$ cat config.mk
export PLATFORM = asap7
export DESIGN_NAME = pipe_stage_reg
export DESIGN_NICKNAME = d
export VERILOG_FILES = /design/src/rtl/pipe_pkg.sv /design/src/rtl/pipe_stage_reg.sv
export SDC_FILE = /design/constraint.sdc
export NUM_CORES = 1
export LEC_CHECK = 0
export ABC_AREA = 1
export BUFFER_PORTS_ARGS = -buffer_cell BUFx2_ASAP7_75t_R
export CAP_MARGIN = 20
export CORE_ASPECT_RATIO = 1.5
export CORE_UTILIZATION = 35
export CORNER = BC
export CTS_CLUSTER_DIAMETER = 8
export CTS_CLUSTER_SIZE = 8
export DETAILED_ROUTE_END_ITERATION = 6
export PLACE_DENSITY = 0.57
export SLEW_MARGIN = 15
export SYNTH_ARGS = -nofsm -noshare
export SYNTH_HDL_FRONTEND = slang
export SYNTH_SLANG_ARGS = --single-unit
export TNS_END_PERCENT = 50
$ cat constraint.sdc
# times in ps, capacitances in fF
create_clock -name CLK -period 600 [get_ports CLK]
set_input_delay 180 -clock CLK [delete_from_list [all_inputs] [get_ports CLK]]
set_output_delay 180 -clock CLK [all_outputs]
set_load 0.5 [all_outputs]
$ cat src/rtl/pipe_pkg.sv
// Shared pipeline-boundary types: stage-register state encoding and per-boundary ctrl structs
// with their bubble constants.
package pipe_pkg;

    typedef enum logic [1:0] {
        PS_EMPTY,
        PS_ONE,
        PS_TWO
    } pipe_state_t;

    typedef struct packed {
        logic       reg_wr;
        logic       dren;
        logic       dwen;
        logic       halt;
        logic       branch;
        logic       jump;
        logic       alu_src;
        logic       mem_to_reg;
        logic [3:0] alu_op;
        logic [4:0] wsel;
        logic [6:0] rsvd;
    } idex_ctrl_t;

    localparam idex_ctrl_t IDEX_BUBBLE = '0;

    typedef struct packed {
        logic       reg_wr;
        logic       dren;
        logic       dwen;
        logic       halt;
        logic [4:0] wsel;
    } exmem_ctrl_t;

    localparam exmem_ctrl_t EXMEM_BUBBLE = '0;

endpackage

$ cat src/rtl/pipe_stage_reg.sv
// Parametrised valid/ready pipeline stage register with flush-to-bubble.
// PIPE_STAGE_SKID_EN adds a skid entry so up_ready becomes a pure function of state.
module pipe_stage_reg
    import pipe_pkg::*;
#(
    parameter int unsigned       CTRL_W      = 24,
    parameter int unsigned       DATA_W      = 96,
    parameter logic [CTRL_W-1:0] BUBBLE_CTRL = '0
) (
    input  logic              CLK,
    input  logic              RST,
    input  logic              up_valid,
    output logic              up_ready,
    input  logic [CTRL_W-1:0] up_ctrl,
    input  logic [DATA_W-1:0] up_data,
    output logic              dn_valid,
    input  logic              dn_ready,
    output logic [CTRL_W-1:0] dn_ctrl,
    output logic [DATA_W-1:0] dn_data,
    input  logic              flush,
    output logic [1:0]        occupancy
);

    pipe_state_t       state_q, state_d;
    logic [CTRL_W-1:0] head_ctrl_q, head_ctrl_d;
    logic [DATA_W-1:0] head_data_q, head_data_d;
    logic [CTRL_W-1:0] skid_ctrl_q, skid_ctrl_d;
    logic [DATA_W-1:0] skid_data_q, skid_data_d;
    logic              up_fire, dn_fire;

`ifdef PIPE_STAGE_SKID_EN
    assign up_ready = (state_q != PS_TWO) & ~RST;
`else
    assign up_ready = ((state_q == PS_EMPTY) | dn_ready) & ~RST;
`endif

    // Gated by RST so outputs are quiet even before the first reset edge.
    assign dn_valid = (state_q != PS_EMPTY) & ~RST;
    assign dn_ctrl  = head_ctrl_q;
    assign dn_data  = head_data_q;
    assign up_fire  = up_valid & up_ready;
    assign dn_fire  = dn_valid & dn_ready;

    always_comb begin
        occupancy = 2'd0;
        if (!RST) begin
            unique case (state_q)
                PS_ONE:  occupancy = 2'd1;
                PS_TWO:  occupancy = 2'd2;
                default: occupancy = 2'd0;
            endcase
        end
    end

    always_comb begin
        state_d     = state_q;
        head_ctrl_d = head_ctrl_q;
        head_data_d = head_data_q;
        skid_ctrl_d = skid_ctrl_q;
        skid_data_d = skid_data_q;
        if (flush) begin
            // Data fields deliberately hold; only ctrl is bubbled.
            state_d     = PS_EMPTY;
            head_ctrl_d = BUBBLE_CTRL;
            skid_ctrl_d = BUBBLE_CTRL;
        end else begin
            unique case (state_q)
                PS_EMPTY: begin
                    if (up_fire) begin
                        head_ctrl_d = up_ctrl;
                        head_data_d = up_data;
                        state_d     = PS_ONE;
                    end
                end
                PS_ONE: begin
                    if (up_fire && dn_fire) begin
                        head_ctrl_d = up_ctrl;
                        head_data_d = up_data;
                    end else if (dn_fire) begin
                        state_d = PS_EMPTY;
`ifdef PIPE_STAGE_SKID_EN
                    end else if (up_fire) begin
                        skid_ctrl_d = up_ctrl;
                        skid_data_d = up_data;
                        state_d     = PS_TWO;
`endif
                    end
                end
                PS_TWO: begin
                    if (dn_fire) begin
                        head_ctrl_d = skid_ctrl_q;
                        head_data_d = skid_data_q;
                        state_d     = PS_ONE;
                    end
                end
                default: state_d = PS_EMPTY;
            endcase
        end
    end

    always_ff @(posedge CLK) begin
        if (RST) begin
            state_q     <= PS_EMPTY;
            head_ctrl_q <= BUBBLE_CTRL;
            head_data_q <= '0;
            skid_ctrl_q <= BUBBLE_CTRL;
            skid_data_q <= '0;
        end else begin
            state_q     <= state_d;
            head_ctrl_q <= head_ctrl_d;
            head_data_q <= head_data_d;
            skid_ctrl_q <= skid_ctrl_d;
            skid_data_q <= skid_data_d;
        end
    end

endmodule

==> metrics.csv, run 1 <==
stage,metric,value,unit
drt,routed wl M4,236,µm
setup_path,Worst Setup Start Kind,primary input,
floorplan,Core Footprint,254,µm²
setup_path,"delay-heaviest family, CP",buffers and inverters,
status,status,finished with violations,
worst_hold_path,Hold Crit Class,register to register,
clock_tree,CTS tree,built,
pwr,VDD IR-drop max,2.12,mV
pwr,Clk network pwr share,0.451,
pwr,pwr dens,6920,nW/µm²
logic_synthesis,ranking of synthesized cells by area,"DFFHQNx1 (39%), NAND3x1 (17%), AOI21x1 (13%)",
sta,fmax,2320,MHz
floorplan,die footprint,328,µm²
global_routing,vias in the first global route,6248,
status,violated checks,slew limit,
pwr,Sw Pwr,0.204,mW
drt,Vias/cell,6.22,
clock_tree,H-tree Lvls,4,
logic_synthesis,Commonest cells post-synth,"INVx1 (124), DFFHQNx1 (121), AOI21x1 (98)",
logic_synthesis,fraction of registers with async set/reset,0,
pwr,P_leak,68.6,nW
drt,Residual DRC,0,
global_routing,total congestion overflow,0,
layout,n_diodes,0,
layout,Final #Nets,1016,
run,maxcap violations,0,
place,DP Wirelength,1510,µm
logic_synthesis,leading area contributor after synthesis,DFFHQNx1,
logic_synthesis,syn_nets,801,
pwr,share of power burned in registers,0.406,
drt,drt pass-1 iters,4,
setup_path,CP arrival,251,ps
drt,Routed M2 length,763,µm
floorplan,Die Width,15.1,µm
logic_synthesis,"Avg Cell Area, Syn",0.134,µm²
clock_tree,CTS buffer count,17,
sta,Clock Skew,3.95,ps
setup_path,critical path's slowest cell,BUFx3,
global_routing,Total GRT Usage,0.0802,
clock_tree,CTS sink count,121,
sta,Finish-stage setup viols,0,
logic_synthesis,Synth Instances,676,
clock_tree,hold buffer count at CTS,0,
logic_synthesis,Netlist cell types,14,
logic_synthesis,post-synthesis sequential area ratio,0.390,
global_routing,first-pass GRT wire length,3320,µm
drt,routed length per instance,2.03,µm
setup_path,crit path buf inv count,2,
sta,Final period util,0.718,
clock_tree,clk slew on worst S/H paths,10,ps
setup_path,"Data required, critical path",420,ps
setup_path,WS Path Type,primary input to output port,
global_routing,largest net degree at the start of global routing,97,
pwr,Cell Int Power,0.591,mW
pwr,Switching Fraction,0.257,
logic_synthesis,Mapped Area,90.5,µm²
drt,Iter 0 DRT Violations,86,
sta,TNS Setup,0,ps
clock_tree,setup bufs post-CTS,0,
clock_tree,post-CTS sizing,0,
sta,minimum clock period,431,ps
place,Final GP Congestion,0.546,
sta,worst-margin pin slew,338,ps
logic_synthesis,top-count cell post-synth,INVx1,
place,port bufs,247,
logic_synthesis,Synth top area share,0.390,
drt,Highest Signal Layer,M5,
clock_tree,Skew-Pair Late Insertion Delay,62,ps
sta,Final Hold Fails,0,
layout,Area Growth Syn to Fin,26.9,%
logic_synthesis,Yosys reg bits,121,
sta,hold slack,43.3,ps
sta,"Slew Viols, Final",17,
clock_tree,Root Driver,BUFx4,
clock_tree,Max Buffers Root-to-Sink,2,
floorplan,die height,21.7,µm
setup_path,CP Capture Type,output port,
setup_path,reg2reg setup slack,328,ps
setup_path,"Max FO, Critical Path",14,
floorplan,IO Count,249,
drt,antenna-violating nets left,0,
logic_synthesis,Post-synth top flop,DFFHQNx1,
layout,fillcell total,1356,
pwr,Tot Pwr,0.795,mW
layout,share of layout cells above drive strength 1,0.324,
pwr,combinational fraction of design power,0.143,
sta,RSZ-0062 raised after global routing,no,
setup_path,CP peak stage delay,25,ps
logic_synthesis,synth warn,1,
setup_path,crit path cell chain,BUFx3 > AOI21x1 > BUFx2,
floorplan,Core Rows,72,
drt,vias,6519,
sta,max_slew headroom,-0.0569,
drt,routed wire length,2130,µm
drt,wire length on M3,1020,µm
floorplan,starting density of the core,0.356,
## final cells by class
cell class | count | area, µm² | share of cell area
repair buffers | 257 | 19.6 | 0.170
clock inverters | 4 | 0.292 | 0.00254
multi-input cells | 368 | 45.0 | 0.392
flip-flops and latches | 121 | 35.3 | 0.307
clock buffers | 28 | 5.03 | 0.0438
inverters | 125 | 5.51 | 0.0480
well taps | 144 | 4.20 | 0.0365
tie cells | 1 | 0.0437 | 0.000381
## flip-flops by register name, summed over array words and instances (netlist names)
signal   count
dn_ctrl     24
dn_data     96
state_q      1
## per-layer routing
metal  GRT usage  vias to the layer above
M1             -                     2597
M3         0.154                      408
M4        0.0417                      134
M2         0.164                     3380
M7             0                        -
M6             0                        0
M5        0.0347                        0
## per-stage QoR
step,util,instance area (µm²),instances,worst slack [ps]
floorplan,-,90.5,676,169
global placement,0.431,110,1016,170
detailed placement,0.431,110,1016,170
CTS,0.452,115,1048,170
global route,0.452,115,1048,167
finish,0.452,115,1048,169
## logic make-up after synthesis
logic type,Yosys count,synth area share
and+or+nand+nor,148,0.221
AOI/OAI and AO/OA,220,0.275
DFF,121,0.390
other,1,0.000483
buffers and inverters,186,0.114
## power groups by stage
| stage | clock [mW] | combinational (mW) | sequential [mW] |
|---|---|---|---|
| 3_5_place_dp | 0 | 0.115 | 0.331 |
| 6_report | 0.358 | 0.114 | 0.322 |
| 5_1_grt | 0.377 | 0.120 | 0.322 |
| 2_1_floorplan | 0 | 0.0753 | 0.331 |
| 4_1_cts | 0.366 | 0.115 | 0.322 |
| 3_3_place_gp | 0 | 0.115 | 0.331 |
## worst min-delay path, cell delays in order (launching register included)
cell and delay, ps:
DFFHQNx1 34, INVx1 8, OAI21x1 6, AOI21x1 6
## layout by cell type (no fill, tap or decap), drive strengths merged
cell type,instances
BUF,285
INV,129
DFFHQN,121
AOI21,98
OAI21,97
NAND3,96
NOR2,50
AO21,25
NAND2,2
TIELO,1
## final timing paths
path / from / depth (start not counted) / to
max: RST / 3 / up_ready
min: dn_data[50]$_SDFFE_PP0P_ / 3 / dn_data[50]$_SDFFE_PP0P_
max reg2reg: state_q[0]$_SDFFE_PP0P_ / 6 / dn_data[64]$_SDFFE_PP0P_
min reg2reg: dn_data[50]$_SDFFE_PP0P_ / 3 / dn_data[50]$_SDFFE_PP0P_
No activity file was read; power rests on OpenSTA's default activity.
==> run 2: changes to the inputs <==
PLACE_DENSITY = 0.59   (was 0.57)
clock period = 350 ps   (was 600 ps; I/O delays follow)
==> run 2 against run 1 <==
The run now ends clean. Sequential power increased by 72%. Clock skew is 1.3 ps lower. Global-route usage fell by 0.051 points. Critical path depth rose by 1. Sequential share of layout area decreased by 0.11 points. Die area stayed put. Flip-flop and latch count is the same. Combinational power up 73%. Register-to-register slack got worse by 190 ps.
==> metrics.csv, run 2 (synthesized netlist as in run 1, its figures left out) <==
stage,metric,value,unit
sta,"Slew Viols, Final",0,
global_routing,vias in the first global route,6240,
clock_tree,H-tree Lvls,4,
drt,vias,6443,
pwr,pwr dens,11400,nW/µm²
sta,Final Hold Fails,0,
global_routing,Total GRT Usage,0.0797,
status,status,completed,
layout,n_diodes,0,
floorplan,Core Rows,72,
clock_tree,CTS buffer count,17,
setup_path,CP peak stage delay,18,ps
clock_tree,hold buffer count at CTS,0,
global_routing,M4 Use GR,0.0430,
setup_path,Worst Setup Start Kind,primary input,
sta,hold slack,43.4,ps
setup_path,Reg-to-Reg End,dn_data[61]$_SDFFE_PP0P_,
floorplan,starting density of the core,0.356,
drt,antenna-violating nets left,0,
place,port bufs,247,
drt,Iter 0 DRT Violations,102,
clock_tree,Skew-Pair Late Insertion Delay,60,ps
setup_path,Critical Path Stages,4,
setup_path,FF-to-FF Start,state_q[0]$_SDFFE_PP0P_,
sta,Final period util,0.760,
clock_tree,Max Buffers Root-to-Sink,2,
layout,max FFs per register,96,
drt,routed wire length,2110,µm
setup_path,CP arrival,161,ps
sta,Finish-stage setup viols,0,
setup_path,CP Capture Type,output port,
floorplan,IO Count,249,
sta,RSZ-0062 raised after global routing,no,
sta,max_slew headroom,0.0189,
clock_tree,post-CTS sizing,0,
floorplan,Die Width,15.1,µm
global_routing,GR Layer Usage M2,0.156,
setup_path,worst reg2reg path depth,6,
global_routing,gr busiest metal,M2,
global_routing,first-pass GRT wire length,3300,µm
floorplan,Core Footprint,254,µm²
setup_path,crit path cell chain,BUFx2 > INVx1 > AOI21x1 > BUFx2,
drt,routed length per instance,2.00,µm
layout,Area Growth Syn to Fin,27.4,%
global_routing,largest net degree at the start of global routing,69,
setup_path,crit path capture,up_ready,
place,DP Wirelength,1590,µm
drt,Residual DRC,0,
global_routing,total congestion overflow,0,
place,Final GP Congestion,0.553,
pwr,VDD IR-drop max,3.73,mV
sta,minimum clock period,266,ps
pwr,P_leak,69.0,nW
sta,TNS Setup,0,ps
floorplan,die footprint,328,µm²
drt,drt pass-1 iters,2,
setup_path,WS Path Type,primary input to output port,
sta,worst-margin pin slew,314,ps
setup_path,critical path's slowest cell,BUFx2,
clock_tree,setup bufs post-CTS,0,
run,maxcap violations,0,
worst_hold_path,Hold Crit Class,register to register,
setup_path,"Data required, critical path",245,ps
layout,Final #Nets,1027,
layout,most frequent cells in the layout,"BUFx2 (249), INVx1 (123), DFFHQNx1 (121)",
setup_path,"delay-heaviest family, CP",buffers and inverters,
clock_tree,CTS tree,built,
setup_path,reg2reg setup slack,138,ps
setup_path,most used cell along the critical path,BUFx2,
setup_path,crit path buf inv count,3,
layout,"most common cell after layout, fill and taps aside",BUFx2,
clock_tree,CTS sink count,121,
clock_tree,clk slew on worst S/H paths,10,ps
global_routing,Global Route M3 Usage,0.154,
setup_path,"Max FO, Critical Path",3,
drt,Vias/cell,6.11,
sta,fmax,3760,MHz
layout,share of layout cells above drive strength 1,0.329,
floorplan,die height,21.7,µm
sta,Clock Skew,2.62,ps
setup_path,crit path from,dn_ready,
clock_tree,Root Driver,BUFx4,
## run 2: cell count changes in the layout (fill, tap and decap cells not counted), sizes merged
cell | before | now
INV | 129 | 126
BUF | 285 | 295
## run 2: stage by stage
| stage | area, µm² | cells | power [mW] | util | setup WS, ps |
|---|---|---|---|---|---|
| floorplan | 90.5 | 676 | 0.697 | - | 69.0 |
| global placement | 111 | 1027 | 0.767 | 0.435 | 79.8 |
| detailed placement | 111 | 1027 | 0.767 | 0.435 | 79.0 |
| CTS | 115 | 1055 | 1.34 | 0.454 | 82.4 |
| global route | 115 | 1055 | 1.36 | 0.454 | 80.3 |
| finish | 115 | 1055 | 1.32 | 0.454 | 83.9 |
## run 2: worst min path at each step
stage | start | end | cells after the start
6_report | dn_data[80]$_SDFFE_PP0P_ | dn_data[80]$_SDFFE_PP0P_ | 3
4_1_cts | dn_data[72]$_SDFFE_PP0P_ | dn_data[72]$_SDFFE_PP0P_ | 3
5_1_grt | dn_data[39]$_SDFFE_PP0P_ | dn_data[39]$_SDFFE_PP0P_ | 3
2_1_floorplan | dn_data[0]$_SDFFE_PP0P_ | dn_data[0]$_SDFFE_PP0P_ | 3
3_3_place_gp | dn_data[87]$_SDFFE_PP0P_ | dn_data[87]$_SDFFE_PP0P_ | 3
3_5_place_dp | dn_data[72]$_SDFFE_PP0P_ | dn_data[72]$_SDFFE_PP0P_ | 3
## run 2: power by group
| group | switching, mW | internal [mW] |
|---|---|---|
| clock network | 0.207 | 0.363 |
| registers | 0.00585 | 0.547 |
| logic | 0.123 | 0.0741 |
| total | 0.335 | 0.985 |
## run 2: final cells by class
cell class / count / area, µm²
Clock inverter: 1 / 0.0729
Fill cell: 1281 / 139
Inverter: 125 / 5.51
Timing Repair Buffer: 268 / 20.5
Multi-Input combinational cell: 368 / 45.0
Tie cell: 1 / 0.0437
Clock buffer: 27 / 4.71
Sequential cell: 121 / 35.3
Tap cell: 144 / 4.20
## run 2: metal layers
layer | wire, µm | vias up
M7 | 0 | -
M6 | 0 | 0
M5 | 132 | 2
M4 | 219 | 138
M3 | 998 | 361
M2 | 759 | 3327
M1 | - | 2615
## run 2: worst register-to-register path, delay by kind of cell (launching register included)
family	cells	stage delay, ps
simple gates	1	27
flops	1	47
compound gates	3	80
buf+inv	2	44
==> run 3: changes to the inputs <==
ABC_AREA = 0   (was 1)
PLACE_DENSITY = 0.58   (was 0.59)
clock period = 280 ps   (was 350 ps; I/O delays follow)
==> run 3 against run 2 <==
First-iteration DRC count increased by 29%. Routed wire length decreased by 6.8%. Largest power group unchanged. Register-to-register slack got worse by 57 ps. Area after synthesis decreased by 12%.
==> metrics.csv, run 3 <==
stage,metric,value,unit
logic_synthesis,synth warn,1,
floorplan,Die Width,14.4,µm
drt,Routed M2 length,712,µm
clock_tree,Root Driver,BUFx4,
drt,Residual DRC,0,
clock_tree,CTS sink count,121,
sta,Finish-stage setup viols,0,
sta,max_slew headroom,0.227,
logic_synthesis,Netlist cell types,15,
layout,post-route cell area,104,µm²
floorplan,IO Count,249,
run,maxcap violations,0,
drt,routed length per instance,2.13,µm
logic_synthesis,syn_nets,674,
logic_synthesis,Synth Instances,549,
setup_path,Reg-to-Reg End,dn_data[29]$_SDFFE_PP0P_,
sta,"Slew Viols, Final",0,
pwr,pwr dens,16500,nW/µm²
setup_path,"Data required, critical path",196,ps
drt,routed wire length,1970,µm
setup_path,"Max FO, Critical Path",8,
logic_synthesis,ranking of synthesized cells by area,"DFFHQNx1 (44%), AOI221x1 (24%), NOR2x1 (11%)",
clock_tree,clk slew on worst S/H paths,12,ps
status,status,completed,
place,dpl cells,892,
layout,"most common cell after layout, fill and taps aside",BUFx2,
setup_path,CP Capture Type,output port,
pwr,combinational fraction of design power,0.126,
pwr,Sw Pwr,0.404,mW
layout,most frequent cells in the layout,"BUFx2 (247), INVx1 (121), DFFHQNx1 (121)",
clock_tree,H-tree Lvls,4,
sta,TNS Setup,0,ps
drt,drt pass-1 iters,3,
global_routing,vias in the first global route,6084,
drt,wire length on M3,927,µm
drt,Iter 0 DRT Violations,132,
place,DP Wirelength,1450,µm
setup_path,crit path capture,up_ready,
setup_path,WS Path Type,register to output port,
global_routing,largest net degree at the start of global routing,83,
global_routing,first-pass GRT wire length,3070,µm
pwr,Clk network pwr share,0.456,
logic_synthesis,Synth top area share,0.440,
sta,minimum clock period,247,ps
sta,fmax,4050,MHz
sta,Clock Skew,2.64,ps
setup_path,CP arrival,163,ps
pwr,P_leak,53.9,nW
layout,share of layout cells above drive strength 1,0.411,
layout,Area Growth Syn to Fin,29.8,%
clock_tree,hold buffer count at CTS,0,
setup_path,worst reg2reg path depth,4,
layout,Final #Nets,900,
floorplan,starting density of the core,0.354,
layout,post-route non-filler standard cell count,922,
logic_synthesis,Post-synth top flop,DFFHQNx1,
sta,Final period util,0.882,
floorplan,die footprint,295,µm²
sta,worst-margin pin slew,247,ps
place,Final GP Congestion,0.564,
global_routing,Total GRT Usage,0.0807,
drt,Vias/cell,6.49,
clock_tree,setup bufs post-CTS,0,
sta,RSZ-0062 raised after global routing,no,
clock_tree,Skew-Pair Late Insertion Delay,61,ps
pwr,share of power burned in registers,0.418,
logic_synthesis,leading area contributor after synthesis,DFFHQNx1,
floorplan,Core Rows,68,
logic_synthesis,fraction of registers with async set/reset,0,
worst_hold_path,Hold Crit Class,primary input to register,
drt,routed wl M4,181,µm
logic_synthesis,"Avg Cell Area, Syn",0.146,µm²
setup_path,FF-to-FF Start,state_q[0]$_SDFFE_PP0P_,
drt,antenna-violating nets left,0,
place,Post-Place Cell Area,98.6,µm²
floorplan,die height,20.5,µm
floorplan,Core Footprint,226,µm²
clock_tree,CTS buffer count,17,
clock_tree,Max Buffers Root-to-Sink,2,
pwr,Cell Int Power,1.31,mW
logic_synthesis,post-synthesis sequential area ratio,0.440,
drt,vias,5988,
setup_path,reg2reg setup slack,81,ps
logic_synthesis,Mapped Area,80.1,µm²
layout,n_diodes,0,
global_routing,total congestion overflow,0,
pwr,Switching Fraction,0.235,
layout,max FFs per register,96,
clock_tree,post-CTS sizing,0,
logic_synthesis,Commonest cells post-synth,"DFFHQNx1 (121), INVx1 (121), NOR2x1 (99)",
logic_synthesis,Yosys reg bits,121,
clock_tree,CTS tree,built,
sta,Final Hold Fails,0,
layout,Util after Layout,0.460,
place,port bufs,247,
setup_path,crit path from,state_q[0]$_SDFFE_PP0P_,
pwr,VDD IR-drop max,4.67,mV
setup_path,Worst Setup Start Kind,register,
-- run 3: cell types whose count changed after synthesis, moves of 25 or more --
cell / delta
AO21x1: -25
NAND3x1: -96
OA211x2: +25
AOI221x1: +96
NOR2x1: +49
OAI21x1: -97
AOI21x1: -97
OR4x1: +25
-- run 3: worst min-delay path by stage --
stage	to	startpoint	depth (start not counted)	slack, ps
4_1_cts	dn_data[83]$_SDFFE_PP0P_	up_data[83]	3	36
5_1_grt	dn_data[37]$_SDFFE_PP0P_	up_data[37]	3	36
6_report	dn_data[42]$_SDFFE_PP0P_	up_data[42]	3	40
2_1_floorplan	dn_data[0]$_SDFFE_PP0P_	dn_data[0]$_SDFFE_PP0P_	1	41
3_5_place_dp	dn_data[50]$_SDFFE_PP0P_	dn_data[50]$_SDFFE_PP0P_	1	42
3_3_place_gp	dn_data[82]$_SDFFE_PP0P_	dn_data[82]$_SDFFE_PP0P_	1	42
-- run 3: cell type report --
type                    instances  area [µm²]
clock buffers                  26        5.12
clock inverters                 4       0.292
fillers                      1135         122
inverters                     122        5.35
multi-input cells             248        34.1
flip-flops and latches        121        35.3
well taps                     136        3.97
tie cells                       1      0.0437
repair buffers                264        19.8
-- run 3: per-stage QoR --
step / hold slack [ps] / worst slack [ps] / total power, mW
2_1_floorplan: 40.7 / 18.8 / 0.865
3_3_place_gp: 42.3 / 50.5 / 0.951
3_5_place_dp: 41.8 / 46.8 / 0.952
4_1_cts: 35.5 / 30.8 / 1.73
5_1_grt: 35.6 / 25.2 / 1.76
6_report: 39.6 / 33.1 / 1.72
-- run 3: power groups by stage --
stage | logic [mW] | registers [mW] | clock network [mW]
global route | 0.227 | 0.719 | 0.815
finish | 0.216 | 0.718 | 0.782
global placement | 0.215 | 0.737 | 0
CTS | 0.217 | 0.718 | 0.793
floorplan | 0.131 | 0.734 | 0
detailed placement | 0.216 | 0.736 | 0
-- run 3: cell families (layout without fill, tap and decap cells) --
| logic type | Yosys count | after routing | share of synthesized area |
|---|---|---|---|
| AO/OA/AOI/OAI | 123 | 123 | 0.284 |
| other | 1 | 1 | 0.000546 |
| AND/OR/NAND/NOR | 125 | 125 | 0.142 |
| buffers and inverters | 179 | 416 | 0.134 |
| flip-flops | 121 | 121 | 0.440 |
-- run 3: worst max-delay path, cell delays in order, from the launching register on --
cell      delay [ps]
DFFHQNx1          52
NOR2x2            23
NOR2x1            11
BUFx2             14
-- run 3: layer usage --
metal	GRT usage	up-vias	part of all wire
M1	-	2317	-
M2	0.159	3125	0.36
M3	0.159	400	0.47
M4	0.0358	144	0.092
M5	0.0430	2	0.073
M6	0	0	0
M7	0	-	0
